--- src/rtl/tq_pkg.sv ---
// Shared TQ-path definitions: TU size encodings, sequencer states, row-count helper.
package tq_pkg;

    // Transform-unit size encodings carried on tu_size
    localparam logic [1:0] TU4  = 2'd0;
    localparam logic [1:0] TU8  = 2'd1;
    localparam logic [1:0] TU16 = 2'd2;
    localparam logic [1:0] TU32 = 2'd3;

    // Transform sequencer states
    typedef enum logic [2:0] {
        IDLE,
        ROW_ISSUE,
        ROW_DRAIN,
        COL_ISSUE,
        COL_DRAIN,
        DONE
    } seq_state_e;

    // Number of rows (and columns) in a TU of the given size
    function automatic int unsigned tu_rows(input logic [1:0] sz);
        int unsigned n;
        case (sz)
            TU4:     n = 4;
            TU8:     n = 8;
            TU16:    n = 16;
            TU32:    n = 32;
            default: n = 4;
        endcase
        return n;
    endfunction

endpackage

--- src/rtl/tq_xfm_seq_if.sv ---
// Control/handshake bundle between the TQ controller, the transform sequencer,
// the transpose buffer and the shared 1-D transform datapath.
interface tq_xfm_seq_if #(
    parameter int unsigned ROW_W = 5
);
    logic             start;
    logic [1:0]       tu_size;
    logic             stall;
    logic             busy;
    logic             dp_en;
    logic             rd_en;
    logic [ROW_W-1:0] rd_idx;
    logic             pass;
    logic             wr_en;
    logic [ROW_W-1:0] wr_idx;
    logic             wr_pass;
    logic             done;

    // Controller / buffer side
    modport master (
        output start, tu_size, stall,
        input  busy, dp_en, rd_en, rd_idx, pass, wr_en, wr_idx, wr_pass, done
    );

    // Sequencer side
    modport slave (
        input  start, tu_size, stall,
        output busy, dp_en, rd_en, rd_idx, pass, wr_en, wr_idx, wr_pass, done
    );
endinterface

--- src/rtl/tq_dly_line.sv ---
// Enable-gated fixed-depth shift register with asynchronous active-low clear.
// Used to align read-side tags with datapath results.
module tq_dly_line #(
    parameter int unsigned WIDTH = 8,
    parameter int unsigned DEPTH = 4
) (
    input  logic             clk,
    input  logic             rst,
    input  logic             i_en,
    input  logic [WIDTH-1:0] i_d,
    output logic [WIDTH-1:0] o_q
);

    logic [WIDTH-1:0] r_stage [DEPTH];

    // Shift one stage per enabled cycle; clear everything on reset
    always_ff @(posedge clk or negedge rst) begin
        if (!rst) begin
            for (int unsigned i = 0; i < DEPTH; i++) begin
                r_stage[i] <= '0;
            end
        end else if (i_en) begin
            r_stage[0] <= i_d;
            for (int unsigned i = 1; i < DEPTH; i++) begin
                r_stage[i] <= r_stage[i-1];
            end
        end
    end

    assign o_q = r_stage[DEPTH-1];

endmodule

--- src/rtl/tq_xfm_seq.sv ---
// Transform sequencer: drives one full row pass then one full column pass of the
// shared 1-D transform datapath over a TU, with write strobes aligned to the
// datapath latency and a one-cycle done pulse at the end.
module tq_xfm_seq
    import tq_pkg::*;
#(
    parameter int unsigned DP_LAT = 4,
    parameter int unsigned ROW_W  = 5
) (
    input  logic          clk,
    input  logic          rst,
    tq_xfm_seq_if.slave   bus
);

    seq_state_e       r_state;
    logic [1:0]       r_size;
    logic [ROW_W-1:0] r_idx;
    logic             r_pass;
    logic [3:0]       r_dcnt;

    logic [ROW_W-1:0] w_last;
    logic             w_issue;
    logic             w_run;
    logic [ROW_W+1:0] w_dly_d;
    logic [ROW_W+1:0] w_dly_q;

    assign w_last  = ROW_W'(tu_rows(r_size) - 1);
    assign w_issue = (r_state == ROW_ISSUE) || (r_state == COL_ISSUE);
    assign w_run   = ~bus.stall;

    // Sequencer FSM: everything holds while stalled, so done is deferred, not lost
    always_ff @(posedge clk or negedge rst) begin
        if (!rst) begin
            r_state <= IDLE;
            r_size  <= TU4;
            r_idx   <= '0;
            r_pass  <= 1'b0;
            r_dcnt  <= '0;
        end else if (w_run) begin
            case (r_state)
                IDLE: begin
                    if (bus.start) begin
                        r_size  <= bus.tu_size;
                        r_idx   <= '0;
                        r_pass  <= 1'b0;
                        r_state <= ROW_ISSUE;
                    end
                end
                ROW_ISSUE: begin
                    if (r_idx == w_last) begin
                        r_dcnt  <= '0;
                        r_state <= ROW_DRAIN;
                    end else begin
                        r_idx <= r_idx + ROW_W'(1);
                    end
                end
                ROW_DRAIN: begin
                    if (r_dcnt == 4'(DP_LAT - 1)) begin
                        r_idx   <= '0;
                        r_pass  <= 1'b1;
                        r_state <= COL_ISSUE;
                    end else begin
                        r_dcnt <= r_dcnt + 4'd1;
                    end
                end
                COL_ISSUE: begin
                    if (r_idx == w_last) begin
                        r_dcnt  <= '0;
                        r_state <= COL_DRAIN;
                    end else begin
                        r_idx <= r_idx + ROW_W'(1);
                    end
                end
                COL_DRAIN: begin
                    if (r_dcnt == 4'(DP_LAT - 1)) begin
                        r_state <= DONE;
                    end else begin
                        r_dcnt <= r_dcnt + 4'd1;
                    end
                end
                DONE: begin
                    r_state <= IDLE;
                end
                default: begin
                    r_state <= IDLE;
                end
            endcase
        end
    end

    // Read tag {valid, index, pass} travels with the data through the datapath
    assign w_dly_d = {w_issue, r_idx, r_pass};

    tq_dly_line #(
        .WIDTH (ROW_W + 2),
        .DEPTH (DP_LAT)
    ) u_dly (
        .clk  (clk),
        .rst  (rst),
        .i_en (w_run),
        .i_d  (w_dly_d),
        .o_q  (w_dly_q)
    );

    // Output decode: strobes are masked by stall, indices simply hold
    always_comb begin
        bus.busy    = (r_state != IDLE);
        bus.dp_en   = (r_state != IDLE) & w_run;
        bus.rd_en   = w_issue & w_run;
        bus.rd_idx  = r_idx;
        bus.pass    = r_pass;
        bus.wr_en   = w_dly_q[ROW_W+1] & w_run;
        bus.wr_idx  = w_dly_q[ROW_W:1];
        bus.wr_pass = w_dly_q[0];
        bus.done    = (r_state == DONE) & w_run;
    end

endmodule

--- src/flat_wrapper.sv ---
// flat-port wrapper written by rule: the top's interface ports become plain ports
module tq_xfm_seq_flat import tq_pkg::*;
#(
    parameter int unsigned DP_LAT = 4,
    parameter int unsigned ROW_W  = 5
)
  (clk, rst, bus_start, bus_tu_size, bus_stall, bus_busy, bus_dp_en, bus_rd_en, bus_rd_idx, bus_pass, bus_wr_en, bus_wr_idx, bus_wr_pass, bus_done);
  tq_xfm_seq_if #(.ROW_W(ROW_W)) bus_i ();
  input  logic clk;
  input  logic rst;
  input wire logic [$bits(bus_i.start)-1:0] bus_start;
  input wire logic [$bits(bus_i.tu_size)-1:0] bus_tu_size;
  input wire logic [$bits(bus_i.stall)-1:0] bus_stall;
  output wire logic [$bits(bus_i.busy)-1:0] bus_busy;
  output wire logic [$bits(bus_i.dp_en)-1:0] bus_dp_en;
  output wire logic [$bits(bus_i.rd_en)-1:0] bus_rd_en;
  output wire logic [$bits(bus_i.rd_idx)-1:0] bus_rd_idx;
  output wire logic [$bits(bus_i.pass)-1:0] bus_pass;
  output wire logic [$bits(bus_i.wr_en)-1:0] bus_wr_en;
  output wire logic [$bits(bus_i.wr_idx)-1:0] bus_wr_idx;
  output wire logic [$bits(bus_i.wr_pass)-1:0] bus_wr_pass;
  output wire logic [$bits(bus_i.done)-1:0] bus_done;
  assign bus_i.start = bus_start;
  assign bus_i.tu_size = bus_tu_size;
  assign bus_i.stall = bus_stall;
  assign bus_busy = bus_i.busy;
  assign bus_dp_en = bus_i.dp_en;
  assign bus_rd_en = bus_i.rd_en;
  assign bus_rd_idx = bus_i.rd_idx;
  assign bus_pass = bus_i.pass;
  assign bus_wr_en = bus_i.wr_en;
  assign bus_wr_idx = bus_i.wr_idx;
  assign bus_wr_pass = bus_i.wr_pass;
  assign bus_done = bus_i.done;
  tq_xfm_seq #(.DP_LAT(DP_LAT), .ROW_W(ROW_W)) u_core (.clk(clk), .rst(rst), .bus(bus_i));
endmodule
--- config.mk ---
export PLATFORM = asap7
export DESIGN_NAME = tq_xfm_seq_flat
export DESIGN_NICKNAME = d
export VERILOG_FILES = /design/src/rtl/tq_pkg.sv /design/src/rtl/tq_xfm_seq_if.sv /design/src/rtl/tq_dly_line.sv /design/src/rtl/tq_xfm_seq.sv /design/src/flat_wrapper.sv
export SDC_FILE = /design/constraint.sdc
export NUM_CORES = 1
export LEC_CHECK = 0
export BUFFER_PORTS_ARGS = -buffer_cell BUFx2_ASAP7_75t_R
export CAP_MARGIN = 20
export CORE_MARGIN = 1
export CORE_UTILIZATION = 35
export CORNER = BC
export CTS_BUF_LIST = BUFx8_ASAP7_75t_R
export CTS_CLUSTER_DIAMETER = 15
export DETAILED_ROUTE_END_ITERATION = 6
export GPL_TIMING_DRIVEN = 0
export HOLD_SLACK_MARGIN = 12.0
export SLEW_MARGIN = 5
export SYNTH_ARGS = -nofsm -noshare
export SYNTH_HDL_FRONTEND = slang
export SYNTH_SLANG_ARGS = --single-unit
--- constraint.sdc ---
# times in ps, capacitances in fF
create_clock -name clk -period 340 [get_ports clk]
set_clock_uncertainty 20 [all_clocks]
set_input_delay 34 -clock clk [delete_from_list [all_inputs] [get_ports clk]]
set_output_delay 34 -clock clk [all_outputs]
set_load 0.5 [all_outputs]
==> results of run 1 <==
-- cells by family after synthesis --
group,after synthesis,synth area share [%]
other cells,1,0.1291
xor+xnor,2,1.033
flops,43,48.13
compound gates,57,19.93
simple gates,78,22.13
buf+inv,43,8.653
-- power breakdown --
group	total, mW	leakage, nW	internal, mW	switching (mW)
combinational	0.345	14.2	0.173	0.171
clock	0.143	0.924	0.0717	0.0712
sequential	0.299	5.06	0.250	0.0496
-- sequential cells by signal, indices dropped and copies added, names as in the netlist --
register / cells
u_core.u_dly.o_q: 7
u_core.bus.rd_idx: 5
u_core.r_dcnt: 4
u_core.bus.pass: 1
u_core.r_size: 2
u_core.r_state: 3
u_core.u_dly.r_stage: 21
-- worst max-delay path: cells and delay by family, from the launching register on --
family        cells  cell delay [ps]
flops             1               43
buf+inv           4               51
simple gates      2               33
-- path summary, 6_finish.rpt --
check,to,cells past startpoint
max in group asynchronous,u_core.r_dcnt[3]$_DFFE_PN0P_,2
worst min-delay path,u_core.r_size[0]$_DFFE_PN0P_,4
worst max register to register,u_core.r_dcnt[1]$_DFFE_PN0P_,5
min in group asynchronous,u_core.u_dly.o_q[2]$_DFFE_PN0N_,2
worst max-delay path,bus_done,6
worst min register to register,u_core.u_dly.r_stage[10]$_DFFE_PN0N_,1
-- synthesized netlist by cell type (2+ instances only) --
library cell	n
AO21x1_ASAP7_75t_R	5
NAND2x1_ASAP7_75t_R	28
NOR2x1_ASAP7_75t_R	5
OA211x2_ASAP7_75t_R	3
AO21x2_ASAP7_75t_R	2
AND2x2_ASAP7_75t_R	17
INVx2_ASAP7_75t_R	2
DFFASRHQNx1_ASAP7_75t_R	43
OR2x2_ASAP7_75t_R	5
AO221x2_ASAP7_75t_R	2
OR3x1_ASAP7_75t_R	6
OA21x2_ASAP7_75t_R	18
BUFx6f_ASAP7_75t_R	3
OAI21x1_ASAP7_75t_R	4
BUFx3_ASAP7_75t_R	3
BUFx2_ASAP7_75t_R	11
AND4x2_ASAP7_75t_R	2
INVx3_ASAP7_75t_R	3
XNOR2x1_ASAP7_75t_R	2
NOR2x2_ASAP7_75t_R	2
AND3x1_ASAP7_75t_R	7
AOI21x1_ASAP7_75t_R	13
OAI22x1_ASAP7_75t_R	5
INVx1_ASAP7_75t_R	19
-- per-layer routing --
layer	share of wire [%]	up-vias	wire length (um)	GRT usage, %
M7	0	-	0	0
M6	0	0	0	0
M5	1.7	0	9	0.9036
M4	6.8	12	36	1.919
M3	51	57	272	10.47
M2	40	1175	212	10.61
M1	-	835	-	-
-- final cells by class --
cell class	count	area [um^2]	area share [%]
tap	72	2.100	5.126
tie	43	1.881	4.592
clock buffer	5	0.8748	2.136
multi-input combinational	137	14.59	35.64
timing repair buffer	28	2.041	4.984
sequential	43	16.30	39.80
inverter	25	1.254	3.062
buffer	18	1.677	4.094
clock inverter	3	0.2333	0.5696
-- repair_timing --
action | in CTS | in global routing
resized for setup | 0 | 0
hold endpoints to repair | 48 | 0
hold buffers | 7 | 0
==> results.txt, run 1 <==
----------------------------------------------------
[STA]
  Final Setup Violations ... 0
  Setup ws final ... 120.6 ps
  Max Transition Viols Final ... 0
  Setup repair after global routing missed its margin ... false
  Count of endpoints failing hold in the final timing report ... 0
  Highest clock rate ... 4557 MHz
  Final worst path period need ... 219.4 ps
  Part of the cycle the worst path needs ... 64.54%
  Measured slew at the worst slew-check pin ... 138.4 ps
  Setup TNS ... 0 ps
  Slew margin rel. ... 56.76%
  Tightest hold margin ... 12.78 ps

[Placement]
  Total placed instance area ... 39.34 um^2
  Count of input and output buffers ... 21
  Final RePlAce weighted congestion ... 0.4912
  Pre-CTS setup slack ... 129.2 ps
  Placed wire-length estimate after detailed placement ... 386.6 um
  Total instance count after detailed placement ... 359

[Logic synthesis]
  Post-synthesis sequential area ratio ... 48.13%
  Seq cells post-synth ... 43
  Synth unique cells ... 38
  Average instance area after synthesis ... 0.1512 um^2
  Mapped Area ... 33.87 um^2
  Ys flop type ... DFFASRHQNx1_ASAP7_75t_R
  Syn Inst Count ... 224
  Library cell occupying the most area in the post-synthesis netlist ... DFFASRHQNx1_ASAP7_75t_R
  Synthesis warning total ... 1
  Synth top area share ... 48.13%
  Ranking of synthesized cells by area ... DFFASRHQNx1_ASAP7_75t_R, NAND2x1_ASAP7_75t_R, OA21x2_ASAP7_75t_R, AOI21x1_ASAP7_75t_R, AND2x2_ASAP7_75t_R
  Share of synthesized flip-flops with an asynchronous set or reset ... 100.0%

[Detailed routing]
  Count of unresolved DRC violations after routing ... 0
  Pre-antenna DRT Iters ... 4
  Detail-routed via count per cell ... 5.559
  Total detailed-routing wirelength ... 530 um
  Number of design-rule violations left by the first detailed-router iteration ... 42
  Vias ... 2079
  DR WL/cell ... 1.417 um
  Post-detailed-route count of antenna-violating nets ... 0

[Clock network]
  CTS H-tree depth ... 2
  Clock-pin slew of the registers on the worst-case setup and hold paths ... 14 ps
  Maximum buffer depth of the clock tree ... 2
  TritonCTS Buffers ... 5
  Setup bufs post-CTS ... 0
  TritonCTS clock tree ... done
  Later-pin clock latency in the skew report ... 37 ps
  # clock sinks ... 43
  Clock root buffer master ... BUFx8_ASAP7_75t_R

[Worst setup path]
  Critical-path top delay cell ... DFFASRHQNx1_ASAP7_75t_R
  Crit Path Category ... flop to output port
  R2R Setup Slk ... 128 ps
  Kind of end point of the critical path ... output port
  Delay of the slowest cell on the worst path ... 43 ps
  Cell breakdown of the critical path ... BUFx6f, INVx1, NAND2x1, OR3x1, INVx1, BUFx2
  Critical path fanouts, max ... 9
  Kind of launch point of the worst setup path ... flop
  Reg-to-Reg Start ... u_core.bus.rd_idx[4]$_DFFE_PN0P_
  Most common cell on crit path ... INVx1_ASAP7_75t_R
  Critical path origin ... u_core.r_state[2]$_DFFE_PN0P_
  Data arrival time at the worst-slack endpoint ... 165 ps
  Required arrival time at the worst endpoint ... 286 ps

[Global routing]
  Residual overflow from global routing ... 0
  Number of global-route vias before repair ... 2036
  All-layer global routing usage ... 4.917%
  First-pass GRT wire length ... 900 um
  Pin count of the biggest net entering global routing ... 44

[Final layout]
  Layout fillers ... 488
  Area growth from synthesis to layout ... 20.92%
  Proportion of layout cells with a drive suffix above 1 ... 39.07%
  Number of nets in the layout ... 307
  Post-route non-filler standard cell count ... 374
  Util after Layout ... 43.11%
  Top library cells by usage in the layout, fill and taps aside ... DFFASRHQNx1_ASAP7_75t_R, TIEHIx1_ASAP7_75t_R, BUFx2_ASAP7_75t_R, NAND2x1_ASAP7_75t_R, INVx1_ASAP7_75t_R
  Finished layout cell area ... 40.96 um^2
  Final antenna diode count ... 0

[Floorplanning]
  Starting utilization of the core area ... 35.65%
  Die height ... 11.84 um
  Number of placement rows ... 36
  Core outline area ... 95.00 um^2
  Total die area ... 140.1 um^2
  Number of top-level design ports ... 23
  Horiz. Die Dim ... 11.84 um

[Power and ir drop]
  Overall Power ... 0.7867 mW
  Peak supply drop ... 0.004137 V
  Leakage power figure ... 20.23 nW
  P per Cell Area ... 19210 nW/um^2

[Job]
  Count of max-cap constraint violations ... 0

[Hold path]
  Min-delay worst type ... input port to flop
  Launch instance of the worst min-delay path ... bus_tu_size[0]

[Run status]
  Result of the run ... finished clean

----------------------------------------------------
Note: power is estimated with default switching activity, not from simulation.
==> run 2: changes to the inputs <==
==> constraint.sdc (replaced) <==
# times in ps, capacitances in fF
create_clock -name clk -period 190 [get_ports clk]
set_clock_uncertainty 20 [all_clocks]
set_input_delay 19 -clock clk [delete_from_list [all_inputs] [get_ports clk]]
set_output_delay 19 -clock clk [all_outputs]
set_load 0.5 [all_outputs]
==> results.txt, run 2 (synthesized netlist as in run 1, its figures left out) <==
----------------------------------------------------
[Final layout]
  Util after Layout ... 45.38% (+2.3 points)
  Area growth from synthesis to layout ... 27.29%
  Final antenna diode count ... 0 (unchanged)
  Finished layout cell area ... 43.11 um^2 (+5.3%)
  Number of nets in the layout ... 329 (+7.2%)
  Biggest register ... u_core.u_dly.r_stage
  Proportion of layout cells with a drive suffix above 1 ... 43.83% (+4.8 points)
  Flip-flop count of the largest register, all copies and words added ... 21 (unchanged)
  Top library cells by usage in the layout, fill and taps aside ... BUFx2_ASAP7_75t_R, DFFASRHQNx1_ASAP7_75t_R, TIEHIx1_ASAP7_75t_R, NAND2x1_ASAP7_75t_R, INVx1_ASAP7_75t_R

[Run status]
  Violations in the final reports ... setup timing
  Result of the run ... finished, violations left

[Placement]
  Final RePlAce weighted congestion ... 0.4873 (-0.79%)
  Total placed instance area ... 39.40 um^2 (+0.15%)
  Count of input and output buffers ... 21 (unchanged)
  Placed wire-length estimate after detailed placement ... 380.6 um (-1.6%)

[Floorplanning]
  Horiz. Die Dim ... 11.84 um (unchanged)
  Number of top-level design ports ... 23 (unchanged)
  Core outline area ... 95.00 um^2 (unchanged)
  Number of placement rows ... 36 (unchanged)
  Total die area ... 140.1 um^2 (unchanged)
  Starting utilization of the core area ... 35.65% (unchanged)
  Die height ... 11.84 um (unchanged)

[Hold path]
  Min-delay worst type ... input port to asynchronous set/reset pin

[STA]
  Setup repair after global routing missed its margin ... true
  Measured slew at the worst slew-check pin ... 143.8 ps (+5.463 ps)
  Final worst path period need ... 197.2 ps
  Part of the cycle the worst path needs ... 103.8%
  Setup TNS ... -32.86 ps (-32.86 ps)
  Count of endpoints failing hold in the final timing report ... 0 (unchanged)
  Slew margin rel. ... 55.05% (-1.7 points)
  Final Setup Violations ... 7 (+7)
  Highest clock rate ... 5072 MHz
  Max Transition Viols Final ... 0 (unchanged)
  Setup ws final ... -7.176 ps (-127.7 ps)

[Worst setup path]
  Reg-to-Reg Start ... u_core.r_state[2]$_DFFE_PN0P_
  Cell breakdown of the critical path ... BUFx6f, BUFx6f, AND3x4, NOR2x1, BUFx3
  R2R Setup Slk ... -6 ps (-134 ps)
  CP Buf/Inv Count ... 3 (-1)
  Most common cell on crit path ... BUFx6f_ASAP7_75t_R
  Family with the most delay on the worst path ... flip-flops
  Kind of end point of the critical path ... output port
  WP depth ... 5 (-1)
  Crit path capture ... bus_dp_en
  Crit Path Category ... flop to output port
  Critical path origin ... u_core.r_state[2]$_DFFE_PN0P_
  Delay of the slowest cell on the worst path ... 46 ps (+3 ps)
  Kind of launch point of the worst setup path ... flop
  Required arrival time at the worst endpoint ... 151 ps (-135 ps)
  Critical-path top delay cell ... DFFASRHQNx1_ASAP7_75t_R
  Cell depth of the worst flop-to-flop path ... 7 (+2)
  Critical path fanouts, max ... 5 (-4)
  Data arrival time at the worst-slack endpoint ... 158 ps (-7 ps)
  RR Endpoint ... u_core.r_state[0]$_DFFE_PN0P_

[Global routing]
  All-layer global routing usage ... 5.251% (+0.33 points)
  First-pass GRT wire length ... 963 um (+7.0%)
  Pin count of the biggest net entering global routing ... 44 (unchanged)
  Residual overflow from global routing ... 0 (unchanged)
  Number of global-route vias before repair ... 2128 (+4.5%)

[Clock network]
  TritonCTS Buffers ... 5 (unchanged)
  Later-pin clock latency in the skew report ... 37 ps (about the same)
  # clock sinks ... 43 (unchanged)
  Clock-pin slew of the registers on the worst-case setup and hold paths ... 13 ps (about the same)
  CTS H-tree depth ... 2 (unchanged)
  TritonCTS clock tree ... done
  Maximum buffer depth of the clock tree ... 2 (unchanged)
  Clock root buffer master ... BUFx8_ASAP7_75t_R

[Power and ir drop]
  P per Cell Area ... 33950 nW/um^2 (+77%)
  Peak supply drop ... 0.007009 V (+69%)
  Leakage power figure ... 22.90 nW (+13%)

[Detailed routing]
  Detail-routed via count per cell ... 5.543 (-0.29%)
  DR WL/cell ... 1.419 um (+0.15%)
  Post-detailed-route count of antenna-violating nets ... 0 (unchanged)
  Pre-antenna DRT Iters ... 3 (-1)
  Number of design-rule violations left by the first detailed-router iteration ... 30 (-29%)
  Vias ... 2195 (+5.6%)
  Count of unresolved DRC violations after routing ... 0 (unchanged)
  Total detailed-routing wirelength ... 562 um (+6.0%)

[Job]
  Count of max-cap constraint violations ... 0 (unchanged)

----------------------------------------------------
run 2: power breakdown:
| part | switching, mW | leakage, nW | internal (mW) | total, mW |
|---|---|---|---|---|
| clock network | 0.122 | 0.875 | 0.126 | 0.248 |
| registers | 0.0775 | 5.06 | 0.447 | 0.524 |
| logic | 0.335 | 17.0 | 0.356 | 0.692 |
run 2: cell type report:
class / instances / area (um^2)
fill: 499 / 51.89
sequential: 43 / 16.30
clock buffer: 5 / 0.8748
multi-input combinational: 137 / 14.71
clock inverter: 3 / 0.1895
timing repair buffer: 50 / 3.995
inverter: 25 / 1.327
buffer: 18 / 1.735
tie: 43 / 1.881
tap: 72 / 2.100
run 2: tightest hold or removal path: cells and delay by family:
kind | cells | cell delay (ps)
buf+inv | 3 | 75
run 2: routing by layer:
layer / routed length, um / global-route usage [%]
M2: 218 / 11.38
M7: 0 / 0
M6: 0 / 0
M4: 39 / 1.745
M3: 292 / 11.25
M5: 11 / 1.145
run 2: what timing repair did:
action | CTS | global route
pin swaps | 4 | 7
setup buffers | 12 | 3
cloned | 1 | 0
hold endpoints to repair | 70 | 0
endpoints found under the setup margin | 13 | 16
resized for setup | 5 | 7
hold buffers | 14 | 0
run 2: how the worst min path moves through the flow:
stage / to / cells past startpoint / startpoint / slack, ps
finish: u_core.u_dly.r_stage[16]$_DFFE_PN0N_ / 3 / rst / 8
global route: u_core.u_dly.r_stage[9]$_DFFE_PN0N_ / 3 / rst / 15
CTS: u_core.u_dly.r_stage[7]$_DFFE_PN0N_ / 5 / bus_stall / 13
detailed placement: u_core.r_size[0]$_DFFE_PN0P_ / 2 / bus_tu_size[0] / 14
global placement: u_core.r_size[0]$_DFFE_PN0P_ / 2 / bus_tu_size[0] / 14
floorplan: u_core.bus.pass$_DFFE_PN0P_ / 0 / rst / -18
run 2: stage by stage:
step           hold slack [ps]  power, mW  setup slack, ps  std cells
3_5_place_dp             13.89      1.164           -11.77        359
5_1_grt                  14.90      1.519           -11.72        396
6_report                 7.956      1.464           -7.176        396
3_3_place_gp             13.77      1.161           -13.43        359
2_1_floorplan           -17.90      1.068           -1.456        266
4_1_cts                  13.22      1.463           -6.383        394
==> run 3: changes to the inputs <==
--- a/config.mk
+++ b/config.mk
@@ -15,6 +15,7 @@
 export DETAILED_ROUTE_END_ITERATION = 6
 export GPL_TIMING_DRIVEN = 0
 export HOLD_SLACK_MARGIN = 12.0
+export REMOVE_ABC_BUFFERS = 1
 export SLEW_MARGIN = 5
 export SYNTH_ARGS = -nofsm -noshare
 export SYNTH_HDL_FRONTEND = slang
==> constraint.sdc (replaced) <==
# times in ps, capacitances in fF
create_clock -name clk -period 200 [get_ports clk]
set_clock_uncertainty 20 [all_clocks]
set_input_delay 20 -clock clk [delete_from_list [all_inputs] [get_ports clk]]
set_output_delay 20 -clock clk [all_outputs]
set_load 1 [all_outputs]
==> results.txt, run 3 (synthesized netlist as in run 1, its figures left out) <==
----------------------------------------------------
[Global routing]
  M3 GRT Util ... 10.92% (-0.33 points)
  Residual overflow from global routing ... 0 (unchanged)
  First-pass GRT wire length ... 950 um (-1.3%)
  All-layer global routing usage ... 5.231% (-0.020 points)
  Pin count of the biggest net entering global routing ... 44 (unchanged)
  GRT M2 Usage ... 11.47% (+0.090 points)
  GR peak layer ... M2
  Global routing M4 resource utilization ... 1.716% (-0.029 points)
  Number of global-route vias before repair ... 2097 (-1.5%)

[Detailed routing]
  Number of design-rule violations left by the first detailed-router iteration ... 65 (+120%)
  DR WL/cell ... 1.450 um (+2.2%)
  Vias ... 2116 (-3.6%)
  Pre-antenna DRT Iters ... 2 (-1)
  Count of unresolved DRC violations after routing ... 0 (unchanged)
  Post-detailed-route count of antenna-violating nets ... 0 (unchanged)
  Total detailed-routing wirelength ... 551 um (-2.0%)
  Detail-routed via count per cell ... 5.568 (+0.46%)

[Worst setup path]
  Cell breakdown of the critical path ... OR2x2, AO21x2, AOI211x1, OAI22x1, AO221x2
  CP Buf/Inv Count ... 0 (-3)
  Critical path fanouts, max ... 4 (-1)
  Delay of the slowest cell on the worst path ... 55 ps (+9 ps)
  Crit Path Category ... flop to flop
  Data arrival time at the worst-slack endpoint ... 202 ps (+44 ps)
  Required arrival time at the worst endpoint ... 203 ps (+52 ps)
  Reg-to-Reg Start ... u_core.bus.rd_idx[4]$_DFFE_PN0P_
  Critical path origin ... u_core.bus.rd_idx[4]$_DFFE_PN0P_
  Critical-path top delay cell ... DFFASRHQNx1_ASAP7_75t_R
  Kind of launch point of the worst setup path ... flop
  Kind of end point of the critical path ... flop
  Family with the most delay on the worst path ... compound AO/OA/AOI/OAI gates

[Placement]
  Final RePlAce weighted congestion ... 0.5067 (+4.0%)
  Placed wire-length estimate after detailed placement ... 340.9 um (-10%)
  Pre-CTS setup slack ... -91.88 ps (-80.11 ps)
  Count of input and output buffers ... 22 (+4.8%)

[Floorplanning]
  Core outline area ... 95.00 um^2 (unchanged)
  Total die area ... 140.1 um^2 (unchanged)
  Horiz. Die Dim ... 11.84 um (unchanged)
  Starting utilization of the core area ... 35.65% (unchanged)
  Number of placement rows ... 36 (unchanged)
  Number of top-level design ports ... 23 (unchanged)
  Die height ... 11.84 um (unchanged)

[Clock network]
  Later-pin clock latency in the skew report ... 37 ps (about the same)
  # clock sinks ... 43 (unchanged)
  Clock-pin slew of the registers on the worst-case setup and hold paths ... 15 ps (+2 ps)
  CTS H-tree depth ... 2 (unchanged)
  TritonCTS Buffers ... 5 (unchanged)
  TritonCTS clock tree ... done
  Maximum buffer depth of the clock tree ... 2 (unchanged)
  Clock root buffer master ... BUFx8_ASAP7_75t_R

[Hold path]
  Min-delay worst type ... input port to flop
  Launch instance of the worst min-delay path ... bus_stall

[Final layout]
  Layout fillers ... 501 (+0.40%)
  Final antenna diode count ... 0 (unchanged)
  Multi-input gate area in the final layout ... 14.61 um^2 (-0.69%)
  FF/Latch Area ... 16.30 um^2 (unchanged)
  Number of nets in the layout ... 313 (-4.9%)
  Top library cells by usage in the layout, fill and taps aside ... DFFASRHQNx1_ASAP7_75t_R, TIEHIx1_ASAP7_75t_R, BUFx2_ASAP7_75t_R, NAND2x1_ASAP7_75t_R, INVx1_ASAP7_75t_R
  Proportion of layout cells with a drive suffix above 1 ... 40.58% (-3.2 points)
  Biggest register ... u_core.u_dly.r_stage
  Flip-flop count of the largest register, all copies and words added ... 21 (unchanged)
  Area growth from synthesis to layout ... 22.30%

[Power and ir drop]
  Leakage power figure ... 21.01 nW (-8.3%)
  Peak supply drop ... 0.006551 V (-6.5%)
  P per Cell Area ... 32890 nW/um^2 (-3.1%)

[STA]
  Setup TNS ... 0 ps (+32.86 ps)
  Final worst path period need ... 198.9 ps
  Part of the cycle the worst path needs ... 99.44%
  Measured slew at the worst slew-check pin ... 140.0 ps (-3.865 ps)
  Highest clock rate ... 5028 MHz
  Slew margin rel. ... 56.26% (+1.2 points)
  Setup ws final ... 1.117 ps (+8.294 ps)
  Max Transition Viols Final ... 0 (unchanged)
  Final Setup Violations ... 0 (-7)
  Count of endpoints failing hold in the final timing report ... 0 (unchanged)
  Setup repair after global routing missed its margin ... true

[Job]
  Count of max-cap constraint violations ... 0 (unchanged)

[Run status]
  Result of the run ... finished clean

----------------------------------------------------
## run 3: final timing paths
kind | endpoint | slack [ps] | cells after the start
hold / removal | u_core.u_dly.r_stage[15]$_DFFE_PN0N_ | 11 | 4
hold reg to reg | u_core.u_dly.r_stage[10]$_DFFE_PN0N_ | 17 | 1
setup / recovery | u_core.r_dcnt[3]$_DFFE_PN0P_ | 1 | 5
min in group asynchronous | u_core.u_dly.o_q[6]$_DFFE_PN0N_ | 13 | 3
max in group asynchronous | u_core.r_size[1]$_DFFE_PN0P_ | 121 | 3
setup reg to reg | u_core.r_dcnt[3]$_DFFE_PN0P_ | 1 | 5
## run 3: worst min-delay path, cell delays in order
cell	delay, ps
BUFx2_ASAP7_75t_R	10
BUFx3_ASAP7_75t_R	23
AND2x2_ASAP7_75t_R	21
AOI21x1_ASAP7_75t_R	5
## run 3: cell type report
cell class | instances | share of cell area [%]
Sequential cell | 43 | 39.35
Multi-Input combinational cell | 137 | 35.27
Inverter | 25 | 3.168
Timing Repair Buffer | 51 | 9.715
Clock inverter | 3 | 0.5632
Timing Repair inverter | 1 | 0.2112
Tap cell | 72 | 5.069
Tie cell | 43 | 4.541
Clock buffer | 5 | 2.112
## run 3: timing repair
| item | CTS | global route |
|---|---|---|
| setup buffers | 12 | 3 |
| cloned | 1 | 0 |
| hold buffers | 14 | 0 |
| pin swaps | 5 | 0 |
| resized for setup | 6 | 1 |
| hold endpoints to repair | 55 | 0 |
| setup endpoints to repair | 19 | 6 |
## run 3: report_power, final
part	switching [mW]	internal, mW	leakage (nW)	total [mW]
Combinational	0.291	0.308	15.0	0.599
Sequential	0.0964	0.424	5.06	0.521
Clock	0.121	0.122	0.924	0.242
Total	0.508	0.855	21.0	1.36
## run 3: metal layers
layer | vias to the layer above | wire, um
M1 | 847 | -
M2 | 1183 | 218
M3 | 73 | 274
M4 | 13 | 44
M5 | 0 | 13
M6 | 0 | 0
M7 | - | 0
## run 3: per-stage QoR
stage	cell area [um^2]	hold slack, ps	total power, mW	instances	utilization (%)
finish	41.42	11.01	1.362	380	43.60
global route	41.42	13.99	1.416	380	43.60
CTS	41.14	13.06	1.361	377	43.31
detailed placement	37.73	14.98	1.065	342	39.72
global placement	37.73	14.77	1.059	342	39.72
floorplan	34.03	-16.90	0.9692	248	-
